--- config.mk ---
export PLATFORM = asap7
export DESIGN_NAME = xor_parity_acc
export DESIGN_NICKNAME = d
export VERILOG_FILES = /design/src/rtl/xor_parity_acc.sv
export SDC_FILE = /design/constraint.sdc
export NUM_CORES = 1
export LEC_CHECK = 0
export ABC_CLOCK_PERIOD_IN_PS = 434
export BUFFER_PORTS_ARGS = -buffer_cell BUFx2_ASAP7_75t_R
export CORE_MARGIN = 1.5
export CORE_UTILIZATION = 56
export CORNER = WC
export DETAILED_ROUTE_END_ITERATION = 6
export GPL_ROUTABILITY_DRIVEN = 1
export PLACE_DENSITY = 0.86
export SETUP_SLACK_MARGIN = 2.0
export SLEW_MARGIN = 20
export SYNTH_ARGS = -nofsm -noshare
export SYNTH_HDL_FRONTEND = slang
export SYNTH_SLANG_ARGS = --single-unit
--- constraint.sdc ---
# times in ps, capacitances in fF
create_clock -name clk -period 434 [get_ports clk]
set_input_delay 43.4 -clock clk [delete_from_list [all_inputs] [get_ports clk]]
set_output_delay 43.4 -clock clk [all_outputs]
set_load 1 [all_outputs]
--- src/rtl/xor_parity_acc.sv ---
// xor_parity_acc
//   Accumulates XOR parity over frames of WIDTH-bit words. For each frame it
//   reports the column parity (bitwise XOR of every accepted word), the row
//   parity (reduction XOR of the column parity, inverted when ODD=1), the
//   number of accepted beats (saturating at MAX_LEN) and an overflow flag.
//
// Ports
//   clk        rising-edge clock
//   rst        synchronous active-high reset
//   in_valid   input word valid
//   in_ready   block can accept a word (low while a result is held)
//   in_data    input word
//   in_last    final word of the frame
//   out_valid  frame result valid
//   out_ready  consumer accepts the result
//   out_col    XOR of all accepted words in the frame
//   out_row    reduction XOR of out_col, XOR ODD
//   out_count  accepted beats in the frame, saturating at MAX_LEN
//   out_ovf    frame carried more than MAX_LEN beats
module xor_parity_acc #(
  parameter int WIDTH   = 8,
  parameter int ODD     = 0,
  parameter int MAX_LEN = 16,
  localparam int CW     = $clog2(MAX_LEN + 1)
) (
  input  logic             clk,
  input  logic             rst,
  input  logic             in_valid,
  output logic             in_ready,
  input  logic [WIDTH-1:0] in_data,
  input  logic             in_last,
  output logic             out_valid,
  input  logic             out_ready,
  output logic [WIDTH-1:0] out_col,
  output logic             out_row,
  output logic [CW-1:0]    out_count,
  output logic             out_ovf
);

  localparam logic [1:0] S_IDLE = 2'd0;
  localparam logic [1:0] S_ACC  = 2'd1;
  localparam logic [1:0] S_HOLD = 2'd2;

  localparam logic [CW-1:0] CNT_MAX = CW'(MAX_LEN);

  logic [1:0]       state;
  logic [WIDTH-1:0] acc;
  logic [CW-1:0]    cnt;
  logic             ovf;
  logic             beat;
  logic             at_max;

  // Beat counter increment that sticks at MAX_LEN.
  function automatic logic [CW-1:0] sat_inc(input logic [CW-1:0] c);
    if (c == CNT_MAX) return c;
    return c + 1'b1;
  endfunction

  assign in_ready  = (state != S_HOLD);
  assign out_valid = (state == S_HOLD);
  assign beat      = in_valid && in_ready;
  // A beat arriving with the counter already full means the frame is too long.
  assign at_max    = (cnt == CNT_MAX);
  assign out_row   = (^out_col) ^ 1'(ODD);

  always_ff @(posedge clk) begin
    if (rst) begin
      state     <= S_IDLE;
      acc       <= '0;
      cnt       <= '0;
      ovf       <= 1'b0;
      out_col   <= '0;
      out_count <= '0;
      out_ovf   <= 1'b0;
    end else begin
      case (state)
        S_IDLE, S_ACC: begin
          if (beat) begin
            if (in_last) begin
              // Fold the final word straight into the result and clear the
              // accumulator so the next frame starts clean.
              out_col   <= acc ^ in_data;
              out_count <= sat_inc(cnt);
              out_ovf   <= ovf | at_max;
              acc       <= '0;
              cnt       <= '0;
              ovf       <= 1'b0;
              state     <= S_HOLD;
            end else begin
              acc   <= acc ^ in_data;
              cnt   <= sat_inc(cnt);
              ovf   <= ovf | at_max;
              state <= S_ACC;
            end
          end
        end
        S_HOLD: begin
          if (out_ready) state <= S_IDLE;
        end
        default: state <= S_IDLE;
      endcase
    end
  end

endmodule
# Word level (Yosys, flattened, before mapping)
# Cells that the tools add are included.
[word_totals]
elab_cells = 42
output_inout_bits = 17
register_bits = 30
[op_classes]
n_eq_ne = 6
mux = 19
n_reduce_logical = 7
n_bitwise = 2
add_sub_neg = 1
[op_table]
columns = ["cell", "n"]
rows = [
  ["$mux 5", 4],
  ["$mux 1", 10],
  ["$mux 8", 1],
  ["$reduce_xor 8->1", 1],
  ["$xor 8x8->8", 1],
  ["$mux 2", 3],
  ["$add 5x1->5 const B", 1],
  ["$eq 5x5->1 const B", 1],
  ["$ne 2x2->1 const B", 2],
  ["$pmux 2 s2", 1],
  ["$reduce_and 2->1", 2],
  ["$reduce_and 3->1", 1],
  ["$eq 2x1->1 const B", 1],
  ["$eq 2x2->1 const B", 1],
  ["$logic_not 2->1", 1],
  ["$ne 2x1->1 const B", 1],
  ["$reduce_or 2->1", 1],
  ["$logic_and 1x1->1", 1],
  ["$or 1x1->1", 1],
]

# Depth between registers and ports, before layout
# Gate-level depths: netlist (run 1).
[depth]
depth_word = 8
ltp_mapped = 6
mapped_depth_nobuf = 4

# Worst setup path after synthesis (run 1)
# Ideal clock, no wire load.
[synth_timing]
path_kind = "register to register"
from = "register state[1]"
to = "register out_count[0]"
stages_incl_launch_ff = 7
path_slack_ps = 114.4
arrival_time_ps = 292.1
required_time_ps = 406.4
path_cell_list = "DFFHQNx1 -> AND2x4 -> NAND2x1 -> AND2x2 -> BUFx3 -> AO32x1 -> BUFx2"
[synth_via]
elab_chain_len = 3
word_cells_on_any_way = 6
classes_between = "2 x eq/ne; 4 x reduce/logical"
[synth_rtl]
columns = ["item", "line_no", "rtl"]
rows = [
  ["start, declared", "46", "logic [1:0] state;"],
  ["start signal, assigned", "68", "state <= S_IDLE;"],
  ["start signal, assigned", "88", "state <= S_HOLD;"],
  ["start signal, assigned", "93", "state <= S_ACC;"],
  ["$eq 2x1->1 (tied with other cells)", "76", "case (state)"],
  ["$reduce_or 2->1 / $logic_and 1x1->1 (equally long branches)", "76, 61", ""],
  ["$reduce_and 3->1 (no line) *", "--", ""],
  ["end signal, assigned", "83", "out_count <= sat_inc(cnt);"],
  ["end, declared", "36", "output logic [CW-1:0] out_count,"],
]
# Mark *: on every way between the ends. The rest lies on a longest branch, timed or not.
# A chain may end at the register's enable or synchronous reset.

# Worst setup path in the final report (run 1)
[layout_timing]
from = "register out_col[2]"
to = "output out_row"
[layout_via]
elab_chain_len = 1
[layout_rtl]
columns = ["item", "line_no", "rtl"]
rows = [
  ["start, declared", "34", "output logic [WIDTH-1:0] out_col,"],
  ["start signal, assigned", "82", "out_col <= acc ^ in_data;"],
  ["$reduce_xor 8->1", "64", "assign out_row = (^out_col) ^ 1'(ODD);"],
  ["end, declared", "35", "output logic out_row,"],
]
# No other way between the ends.

==> reports/summary.txt, run 1 <==
status: finished clean
fmax: 2502 MHz
Skew-Pair Late Insertion Delay: 74 ps
Synth Flop Type: DFFHQNx1
peak supply drop: 1.723 mV
Mapped Nets: 181
endpoints failing setup: 0
CTS root buf: BUFx2
setup TNS: 0 ps
Combinational Power Share: 0.185
Mapped Cells: 168
Worst Hold Launch: out_ready
clock buffer depth: 2
routed wire length per instance: 1.655 um
clock slew at reported path FFs: 44 ps
grt peak-use layer: M3
yosys warns: 1
post-route ant nets: 0
Yosys top cell area share: 0.3924
final hold vios: 0
CTS tree: done
io pins: 30
slew margin rel.: 0.5238
R2R cell count: 4
Avg Cell Area, Syn: 0.1327 sq um
reg2reg end: cnt[3]$_SDFFE_PP0P_
Std-Cell Rows: 22
share of synthesized registers carrying an async set or reset: 0
GR Util M2: 0.1134
Area after DPL: 24.71 sq um
vias in the first global route: 1480
Overall Global Routing Usage: 0.05802
M4 WL: 34 um
Die X-Extent: 9.309 um
nature of the critical path endpoint: primary output
FF+latch count, synth: 30
Final Hold Slack: 10.92 ps
initial core utilization: 0.5991
cells along the critical path: XNOR2x2 > XNOR2x2 > XNOR2x2 > BUFx2
RSZ-0062 raised after global routing: false
gr ovfl total: 0
Area Growth Syn to Fin: 14.58%
max cap viols: 0
Post-Syn Area: 22.29 sq um
hold path endpoint: state[1]$_SDFFE_PP0P_
most frequent CP cell: XNOR2x2
Final Skew: 6.710 ps
Final Cycle Share: 0.9211
Filler cells: 182
ratio of cells with drive above 1 in the final layout: 0.4072
LEAKAGE: 306.1 nW
antenna fix cells: 0
footprint of the multi-input gates: 11.45 sq um
Clk network pwr share: 0.310
measured slew at the worst slew-check pin: 152.4 ps
PD cells: 5417 mW/mm^2
Slew Viols, Final: 0
number of vias per cell: 6.483
GP Congestion: 0.5143
Cell variety after synth: 24
I/O Buffers: 29
PnR worst setup slack: 34.26 ps
fin crit period: 399.7 ps
Setup CP Type: flop to primary output
Layout Cell Area excl Fill: 25.54 sq um
Hold Path Depth: 3
Crit path arrival time: 356 ps
# DRC: 0
crit path from: out_col[2]$_SDFFE_PP0P_
FF/Latch Area: 8.748 sq um
synth top area cells: DFFHQNx1 (39%), XNOR2x2 (11%), OA21x2 (7.3%)
Iter 0 DRT Violations: 24
setup slack, reg-to-reg: 91 ps
final WL: 394 um
M4 track utilization from global routing: 0.02375
Hold Path Class: primary input to flop
post-synthesis sequential area ratio: 0.3924
Sw Pwr: 0.00003454 W
Crit-path slowest cell: DFFHQNx1
area leader, netlist: DFFHQNx1
M3 Use GR: 0.1185
die area: 86.66 sq um
CTS buffer count: 5
core area: 37.21 sq um
startpoint types: flop
M2 WL: 141 um
die height: 9.309 um
sw frac: 0.2496
fin nets: 206
DRT Pass-1 Iters: 2
sequential power share: 0.505
# H-tree levels: 2
total number of vias: 1543
Max Fanout on Critical Path: 2
critical path's largest stage delay: 92 ps
worst slack at placement: 93.69 ps
worst reg2reg path startpoint: cnt[0]$_SDFFE_PP0P_
largest net degree at the start of global routing: 27
design internal power: 0.0001035 W
M3 wire len: 195 um
clock sink count: 30
post-DP HPWL: 299.2 um
first-pass GRT wire length: 654 um
required time of the critical path: 391 ps
## kinds of logic (layout without fill, tap and decap cells)
| kind of cell | count (synthesis) | in the layout | share of synthesized area |
|---|---|---|---|
| AO/OA/AOI/OAI | 45 | 45 | 0.2204 |
| AND/OR/NAND/NOR | 38 | 38 | 0.1629 |
| buffers and inverters | 37 | 63 | 0.09418 |
| flip-flops | 30 | 30 | 0.3924 |
| XOR/XNOR | 18 | 18 | 0.1302 |
## per-layer routing
layer / vias up / part of all wire
M1: 609 / -
M2: 820 / 0.36
M3: 92 / 0.49
M4: 22 / 0.086
M5: 0 / 0.056
M6: 0 / 0
M7: - / 0
## metrics by stage
step	util	total power [W]	std cells
finish	0.6865	0.0001384	238
global route	0.6865	0.0001422	238
CTS	0.6865	0.0001389	238
detailed placement	0.6642	0.00009808	229
global placement	0.6642	0.00009733	229
floorplan	-	0.00009244	168
## cells in the mapped netlist, types with 3 or more instances
master,n
XNOR2x2,15
INVx1,24
NAND2x1,4
OA21x2,16
OAI22x1,3
OR3x1,4
OR4x1,3
BUFx2,10
AND4x1,10
AND2x2,3
AO22x1,9
DFFHQNx1,30
NOR2x1,10
AO21x1,11
## cell type report
type                       count  area share
inverter                      24     0.04110
clock buffer                   8     0.02968
tap                           44     0.05023
timing repair buffer          31     0.08847
sequential                    30      0.3425
multi-input combinational    101      0.4481
## worst max path at each step
stage,slack [ps],cells after the start,end
floorplan,114,6,out_count[0]$_SDFFE_PP0P_
global placement,98,4,cnt[3]$_SDFFE_PP0P_
detailed placement,94,5,cnt[2]$_SDFFE_PP0P_
CTS,32,4,out_row
global route,22,4,out_row
finish,34,4,out_row
## layout by cell type, fill, tap and decap left out, types with 4 or more instances in the layout
cell	n
BUFx2	37
DFFHQNx1	30
INVx1	24
OA21x2	16
XNOR2x2	15
AO21x1	11
AND4x1	10
NOR2x1	10
AO22x1	9
NAND2x1	4
OR3x1	4
## power by group through the flow
| stage | combinational [W] | clock, W | sequential (W) |
|---|---|---|---|
| floorplan | 0.0000203 | 0 | 0.0000721 |
| CTS | 0.0000257 | 0.0000433 | 0.0000699 |
| finish | 0.0000256 | 0.0000429 | 0.0000699 |
| detailed placement | 0.0000255 | 0 | 0.0000726 |
| global placement | 0.0000248 | 0 | 0.0000725 |
| global route | 0.0000267 | 0.0000454 | 0.0000700 |
## registers in the layout, summed over array words and instances (netlist names)
register   count
cnt            5
ovf            1
out_count      5
out_ovf        1
state          2
out_col        8
acc            8
## repair_timing
action,in CTS,in global routing
setup buffers,0,0
gates resized for setup,0,0
endpoints found under the hold margin,2,0
hold buffers,1,0
## worst max-delay path, delay by kind of cell, from the launching register on
family / cells / cell delay, ps
xor gates and xnor gates: 3 / 159
buffers and inverters: 1 / 31
DFF: 1 / 92
Power figures use the tool's default switching activity.
==> run 2, diff against run 1 <==
--- a/config.mk
+++ b/config.mk
@@ -12,7 +12,7 @@
 export CORNER = WC
 export DETAILED_ROUTE_END_ITERATION = 6
 export GPL_ROUTABILITY_DRIVEN = 1
-export PLACE_DENSITY = 0.86
+export PLACE_DENSITY = 0.92
 export SETUP_SLACK_MARGIN = 2.0
 export SLEW_MARGIN = 20
 export SYNTH_ARGS = -nofsm -noshare
==> run 2 against run 1 <==
  * Design area rose by 0.29%
  * First-iteration DRC count rose to 2.5 times the previous value
  * Cell count rose by 0.42%
  * Maximum frequency rose by 0.46%
  * Via count fell by 0.26%
  * Sequential power barely moved
  * Critical path depth did not move
  * Utilization rose by 0.20 points
  * Die area did not move
  * Critical path type unchanged
  * Highest routed layer unchanged
==> reports/summary.txt, run 2 (synthesis results as in run 1) <==
core area: 37.21 sq um (unchanged)
largest registers: acc x8, out_col x8
endpoints failing setup: 0 (unchanged)
reg2reg end: cnt[3]$_SDFFE_PP0P_
fin crit period: 397.9 ps (-1.819 ps)
total power: 0.0001384 W (about the same)
I/O Buffers: 29 (unchanged)
Final Skew: 7.078 ps (+0.3677 ps)
Layout Cell Area excl Fill: 25.62 sq um (+0.29%)
vias in the first global route: 1539 (+4.0%)
Iter 0 DRT Violations: 60 (+150%)
final WL: 408 um (+3.6%)
Area after DPL: 24.79 sq um (+0.29%)
Crit path arrival time: 355 ps (-2 ps)
RSZ-0062 raised after global routing: false
routed wire length per instance: 1.707 um (+3.1%)
Non-Filler Instances: 239 (+0.42%)
clock buffer depth: 2 (unchanged)
largest net degree at the start of global routing: 27 (unchanged)
clock slew at reported path FFs: 43 ps (about the same)
status: finished clean
M4 WL: 34 um (unchanged)
Area Growth Syn to Fin: 14.91%
# DRC: 0 (unchanged)
Skew-Pair Late Insertion Delay: 74 ps (about the same)
Final Hold Slack: 7.350 ps (-3.574 ps)
total number of vias: 1539 (-0.26%)
CTS root buf: BUFx2
max cap viols: 0 (unchanged)
post-route ant nets: 0 (unchanged)
measured slew at the worst slew-check pin: 149.5 ps (-2.908 ps)
nature of the critical path endpoint: primary output
Worst Setup EP: out_row
setup slack, reg-to-reg: 77 ps (-14 ps)
peak supply drop: 1.757 mV (+2.0%)
Overall Global Routing Usage: 0.06063 (+0.002608)
most frequent cells in the layout: BUFx2 (38), DFFHQNx1 (30), INVx1 (24)
post-cts sizing count: 0 (unchanged)
CTS buffer count: 5 (unchanged)
Std-Cell Rows: 22 (unchanged)
clock sink count: 30 (unchanged)
Die X-Extent: 9.309 um (unchanged)
startpoint types: flop
die height: 9.309 um (unchanged)
R2R cell count: 4 (unchanged)
first-pass GRT wire length: 675 um (+3.2%)
PD cells: 5401 mW/mm^2 (-0.29%)
io pins: 30 (unchanged)
die area: 86.66 sq um (unchanged)
required time of the critical path: 391 ps (about the same)
postcts setup bufs: 0 (unchanged)
Cells after DPL: 230 (+0.44%)
Hold Path Class: primary input to flop
Final Cycle Share: 0.9169 (-0.004190)
setup TNS: 0 ps (unchanged)
antenna fix cells: 0 (unchanged)
fmax: 2513 MHz (+0.46%)
number of vias per cell: 6.439 (-0.68%)
fin nets: 207 (+0.49%)
worst reg2reg path startpoint: cnt[0]$_SDFFE_PP0P_
commonest non-fill, non-tap cell in the layout: BUFx2
DRT Pass-1 Iters: 3 (+1)
LEAKAGE: 307.0 nW (+0.31%)
GP Congestion: 0.4801 (-6.6%)
M2 WL: 150 um (+6.4%)
Max Fanout on Critical Path: 2 (unchanged)
gr ovfl total: 0 (unchanged)
post-DP HPWL: 311.5 um (+4.1%)
M3 wire len: 201 um (+3.1%)
# H-tree levels: 2 (unchanged)
Setup CP Type: flop to primary output
ratio of cells with drive above 1 in the final layout: 0.4103 (+0.003040)
CTS tree: done
initial core utilization: 0.5991 (unchanged)
slew margin rel.: 0.5329 (+0.009087)
Slew Viols, Final: 0 (unchanged)
crit path from: out_col[7]$_SDFFE_PP0P_
final hold vios: 0 (unchanged)
==> run 2: changes by cell type in the layout (fill, tap and decap cells not counted), sizes merged <==
cell  previous run  this run
BUF             39        40
==> run 2: worst min-delay path by stage <==
stage,start,to,slack (ps),depth (start not counted)
final,out_ready,state[1]$_SDFFE_PP0P_,7,3
after global routing,out_ready,state[1]$_SDFFE_PP0P_,3,3
after CTS,out_ready,state[1]$_SDFFE_PP0P_,6,3
after detailed placement,out_count[4]$_SDFFE_PP0P_,out_count[4]$_SDFFE_PP0P_,79,1
after global placement,out_count[4]$_SDFFE_PP0P_,out_count[4]$_SDFFE_PP0P_,77,1
after floorplan,in_valid,cnt[0]$_SDFFE_PP0P_,66,2
==> run 2: critical path, cell delays in order, from the launching register on <==
cell      delay, ps
DFFHQNx1         92
XNOR2x2          62
XNOR2x2          45
XNOR2x2          52
BUFx2            30
==> run 2: layer usage <==
metal  part of all wire  GRT usage  up-vias
M7                    0          0        -
M1                    -          -      612
M5                0.051    0.02557        0
M4                0.083    0.02981       29
M3                 0.49     0.1289       68
M6                    0          0        0
M2                 0.37     0.1105      830
==> run 2: where the power goes <==
part           switching (W)  total [W]  internal (W)
Combinational      0.0000110  0.0000256     0.0000144
Clock              0.0000211  0.0000428     0.0000217
Sequential        0.00000234  0.0000700     0.0000675
==> run 2: timing repair <==
action	in CTS	in global routing
hold buffers	1	0
setup endpoints to repair	0	0
hold endpoints to repair	2	0
==> run 2: metrics by stage <==
stage	util	worst slack (ps)
detailed placement	0.6661	92.90
CTS	0.6885	33.01
global route	0.6885	22.66
finish	0.6885	36.08
global placement	0.6661	96.97
floorplan	-	114.4
==> run 2: layout make-up <==
type / count / area, sq um
Fill cell: 170 / 11.59
Multi-Input combinational cell: 101 / 11.45
Clock buffer: 8 / 0.7582
Tap cell: 44 / 1.283
Inverter: 24 / 1.050
Timing Repair Buffer: 32 / 2.333
Sequential cell: 30 / 8.748
==> run 3, diff against run 2 <==
--- a/config.mk
+++ b/config.mk
@@ -6,12 +6,14 @@
 export NUM_CORES = 1
 export LEC_CHECK = 0
 export ABC_CLOCK_PERIOD_IN_PS = 434
-export BUFFER_PORTS_ARGS = -buffer_cell BUFx2_ASAP7_75t_R
+export BUFFER_PORTS_ARGS = -buffer_cell BUFx4_ASAP7_75t_R
+export CAP_MARGIN = 40
 export CORE_MARGIN = 1.5
 export CORE_UTILIZATION = 56
 export CORNER = WC
 export DETAILED_ROUTE_END_ITERATION = 6
 export GPL_ROUTABILITY_DRIVEN = 1
+export GPL_TIMING_DRIVEN = 0
 export PLACE_DENSITY = 0.92
 export SETUP_SLACK_MARGIN = 2.0
 export SLEW_MARGIN = 20
==> run 3 against run 2 <==
  * Register-to-register slack gained 9.7 ps
  * Utilization grew 3.8 points
  * Global-route usage grew 0.090 points
  * Sequential share of layout area shrank 1.8 points
  * Largest cell class unchanged
==> reports/summary.txt, run 3 (synthesis results as in run 1) <==
core area: 37.21 sq um (unchanged)
total number of vias: 1616 (+5.0%)
largest net degree at the start of global routing: 11 (-59%)
die height: 9.309 um (unchanged)
final hold vios: 0 (unchanged)
final WL: 419 um (+2.7%)
I/O Buffers: 28 (-3.4%)
startpoint types: flop
Filler cells: 184 (+8.2%)
GP Congestion: 0.4905 (+2.2%)
Crit path arrival time: 362 ps (+7 ps)
initial core utilization: 0.5991 (unchanged)
fin nets: 217 (+4.8%)
Skew-Pair Late Insertion Delay: 74 ps (about the same)
Iter 0 DRT Violations: 49 (-18%)
footprint of the multi-input gates: 11.45 sq um (unchanged)
Crit-path slowest cell: DFFHQNx1
CTS root buf: BUFx2
Setup CP Type: flop to primary output
gr ovfl total: 0 (unchanged)
most frequent cells in the layout: DFFHQNx1 (30), BUFx4 (28), INVx1 (24)
M4 WL: 35 um (+2.9%)
largest registers: acc x8, out_col x8
WP buf/inv: 1 (unchanged)
first-pass GRT wire length: 689 um (+2.1%)
DRT Pass-1 Iters: 2 (-1)
peak supply drop: 2.095 mV (+19%)
PD cells: 4890 mW/mm^2 (-9.5%)
Slew Viols, Final: 0 (unchanged)
nature of the critical path endpoint: primary output
Hold Path Class: primary input to flop
number of vias per cell: 6.516 (+1.2%)
status: finished clean
critical path's largest stage delay: 90 ps (-2 ps)
M3 wire len: 211 um (+5.0%)
setup TNS: 0 ps (unchanged)
CP delay by family, top: XOR/XNOR gates
Die X-Extent: 9.309 um (unchanged)
die area: 86.66 sq um (unchanged)
required time of the critical path: 391 ps (about the same)
clock sink count: 30 (unchanged)
CTS buffer count: 5 (unchanged)
Final Hold Slack: 9.228 ps (+1.878 ps)
# DRC: 0 (unchanged)
fmax: 2468 MHz (-1.8%)
CTS tree: done
post-route ant nets: 0 (unchanged)
most frequent CP cell: XNOR2x2
Area Growth Syn to Fin: 21.19%
clock buffer depth: 2 (unchanged)
endpoints failing setup: 0 (unchanged)
Max Fanout on Critical Path: 2 (unchanged)
LEAKAGE: 354.5 nW (+15%)
vias in the first global route: 1514 (-1.6%)
antenna fix cells: 0 (unchanged)
FF/Latch Area: 8.748 sq um (unchanged)
fin crit period: 405.1 ps (+7.209 ps)
RSZ-0062 raised after global routing: false
Std-Cell Rows: 22 (unchanged)
Overall Global Routing Usage: 0.06153 (+0.0008964)
slew margin rel.: 0.7240 (+0.1911)
commonest non-fill, non-tap cell in the layout: DFFHQNx1
routed wire length per instance: 1.690 um (-1.0%)
# H-tree levels: 2 (unchanged)
ratio of cells with drive above 1 in the final layout: 0.4363 (+0.02602)
clock slew at reported path FFs: 43 ps (about the same)
io pins: 30 (unchanged)
Final Skew: 7.249 ps (+0.1714 ps)
Final Cycle Share: 0.9335 (+0.01661)
measured slew at the worst slew-check pin: 88.32 ps (-61.15 ps)
post-DP HPWL: 332.4 um (+6.7%)
max cap viols: 0 (unchanged)
M2 WL: 151 um (+0.67%)
cells along the critical path: XNOR2x2 > XNOR2x2 > XNOR2x2 > BUFx4
-- run 3: power breakdown --
part / internal (W) / switching, W / leakage, nW
logic: 0.0000179 / 0.0000117 / 270
registers: 0.0000676 / 0.00000201 / 78.2
clock network: 0.0000126 / 0.0000200 / 6.60
total: 0.0000981 / 0.0000337 / 355
-- run 3: what timing repair did --
item,in CTS,in global routing
hold buffers,1,0
hold endpoints to repair,2,0
setup endpoints to repair,0,0
gates resized for setup,0,0
setup buffers,0,0
-- run 3: area by class of cell --
| type | instances | share of cell area |
|---|---|---|
| multi-input combinational | 101 | 0.4236 |
| buffer | 13 | 0.03886 |
| inverter | 24 | 0.03886 |
| clock buffer | 7 | 0.01889 |
| sequential | 30 | 0.3238 |
| timing repair buffer | 29 | 0.1085 |
| tap | 44 | 0.04749 |
-- run 3: path summary, 6_finish.rpt --
check                                 start                        end  slack (ps)  cells past startpoint
setup / recovery    out_col[7]$_SDFFE_PP0P_                    out_row          29                      4
hold / removal                          rst        cnt[2]$_SDFFE_PP0P_           9                      3
setup reg to reg      state[1]$_SDFFE_PP0P_  out_count[0]$_SDFFE_PP0P_          87                      6
hold reg to reg   out_count[3]$_SDFFE_PP0P_  out_count[3]$_SDFFE_PP0P_          78                      1
-- run 3: routing by layer --
metal	vias up	part of all wire	GRT usage
M7	-	0	0
M6	0	0	0
M5	0	0.050	0.02991
M4	27	0.084	0.02236
M3	104	0.50	0.1264
M2	855	0.36	0.1208
M1	630	-	-
-- run 3: through the flow --
step,worst slack [ps],cell area [sq um],instances,utilization,power (W)
after global placement,103.6,26.43,240,0.7104,0.0001013
after detailed placement,96.05,26.43,240,0.7104,0.0001021
final,28.87,27.02,248,0.7261,0.0001321
after CTS,26.01,27.02,248,0.7261,0.0001325
after floorplan,114.4,22.29,168,-,0.00009244
after global routing,15.51,27.02,248,0.7261,0.0001363
-- run 3: worst register-to-register path: cells and delay by family, from the launching register on --
family,cells,stage delay (ps)
and+or+nand+nor,3,113
DFF,1,110
buffers and inverters,2,63
AOI/OAI and AO/OA,1,42
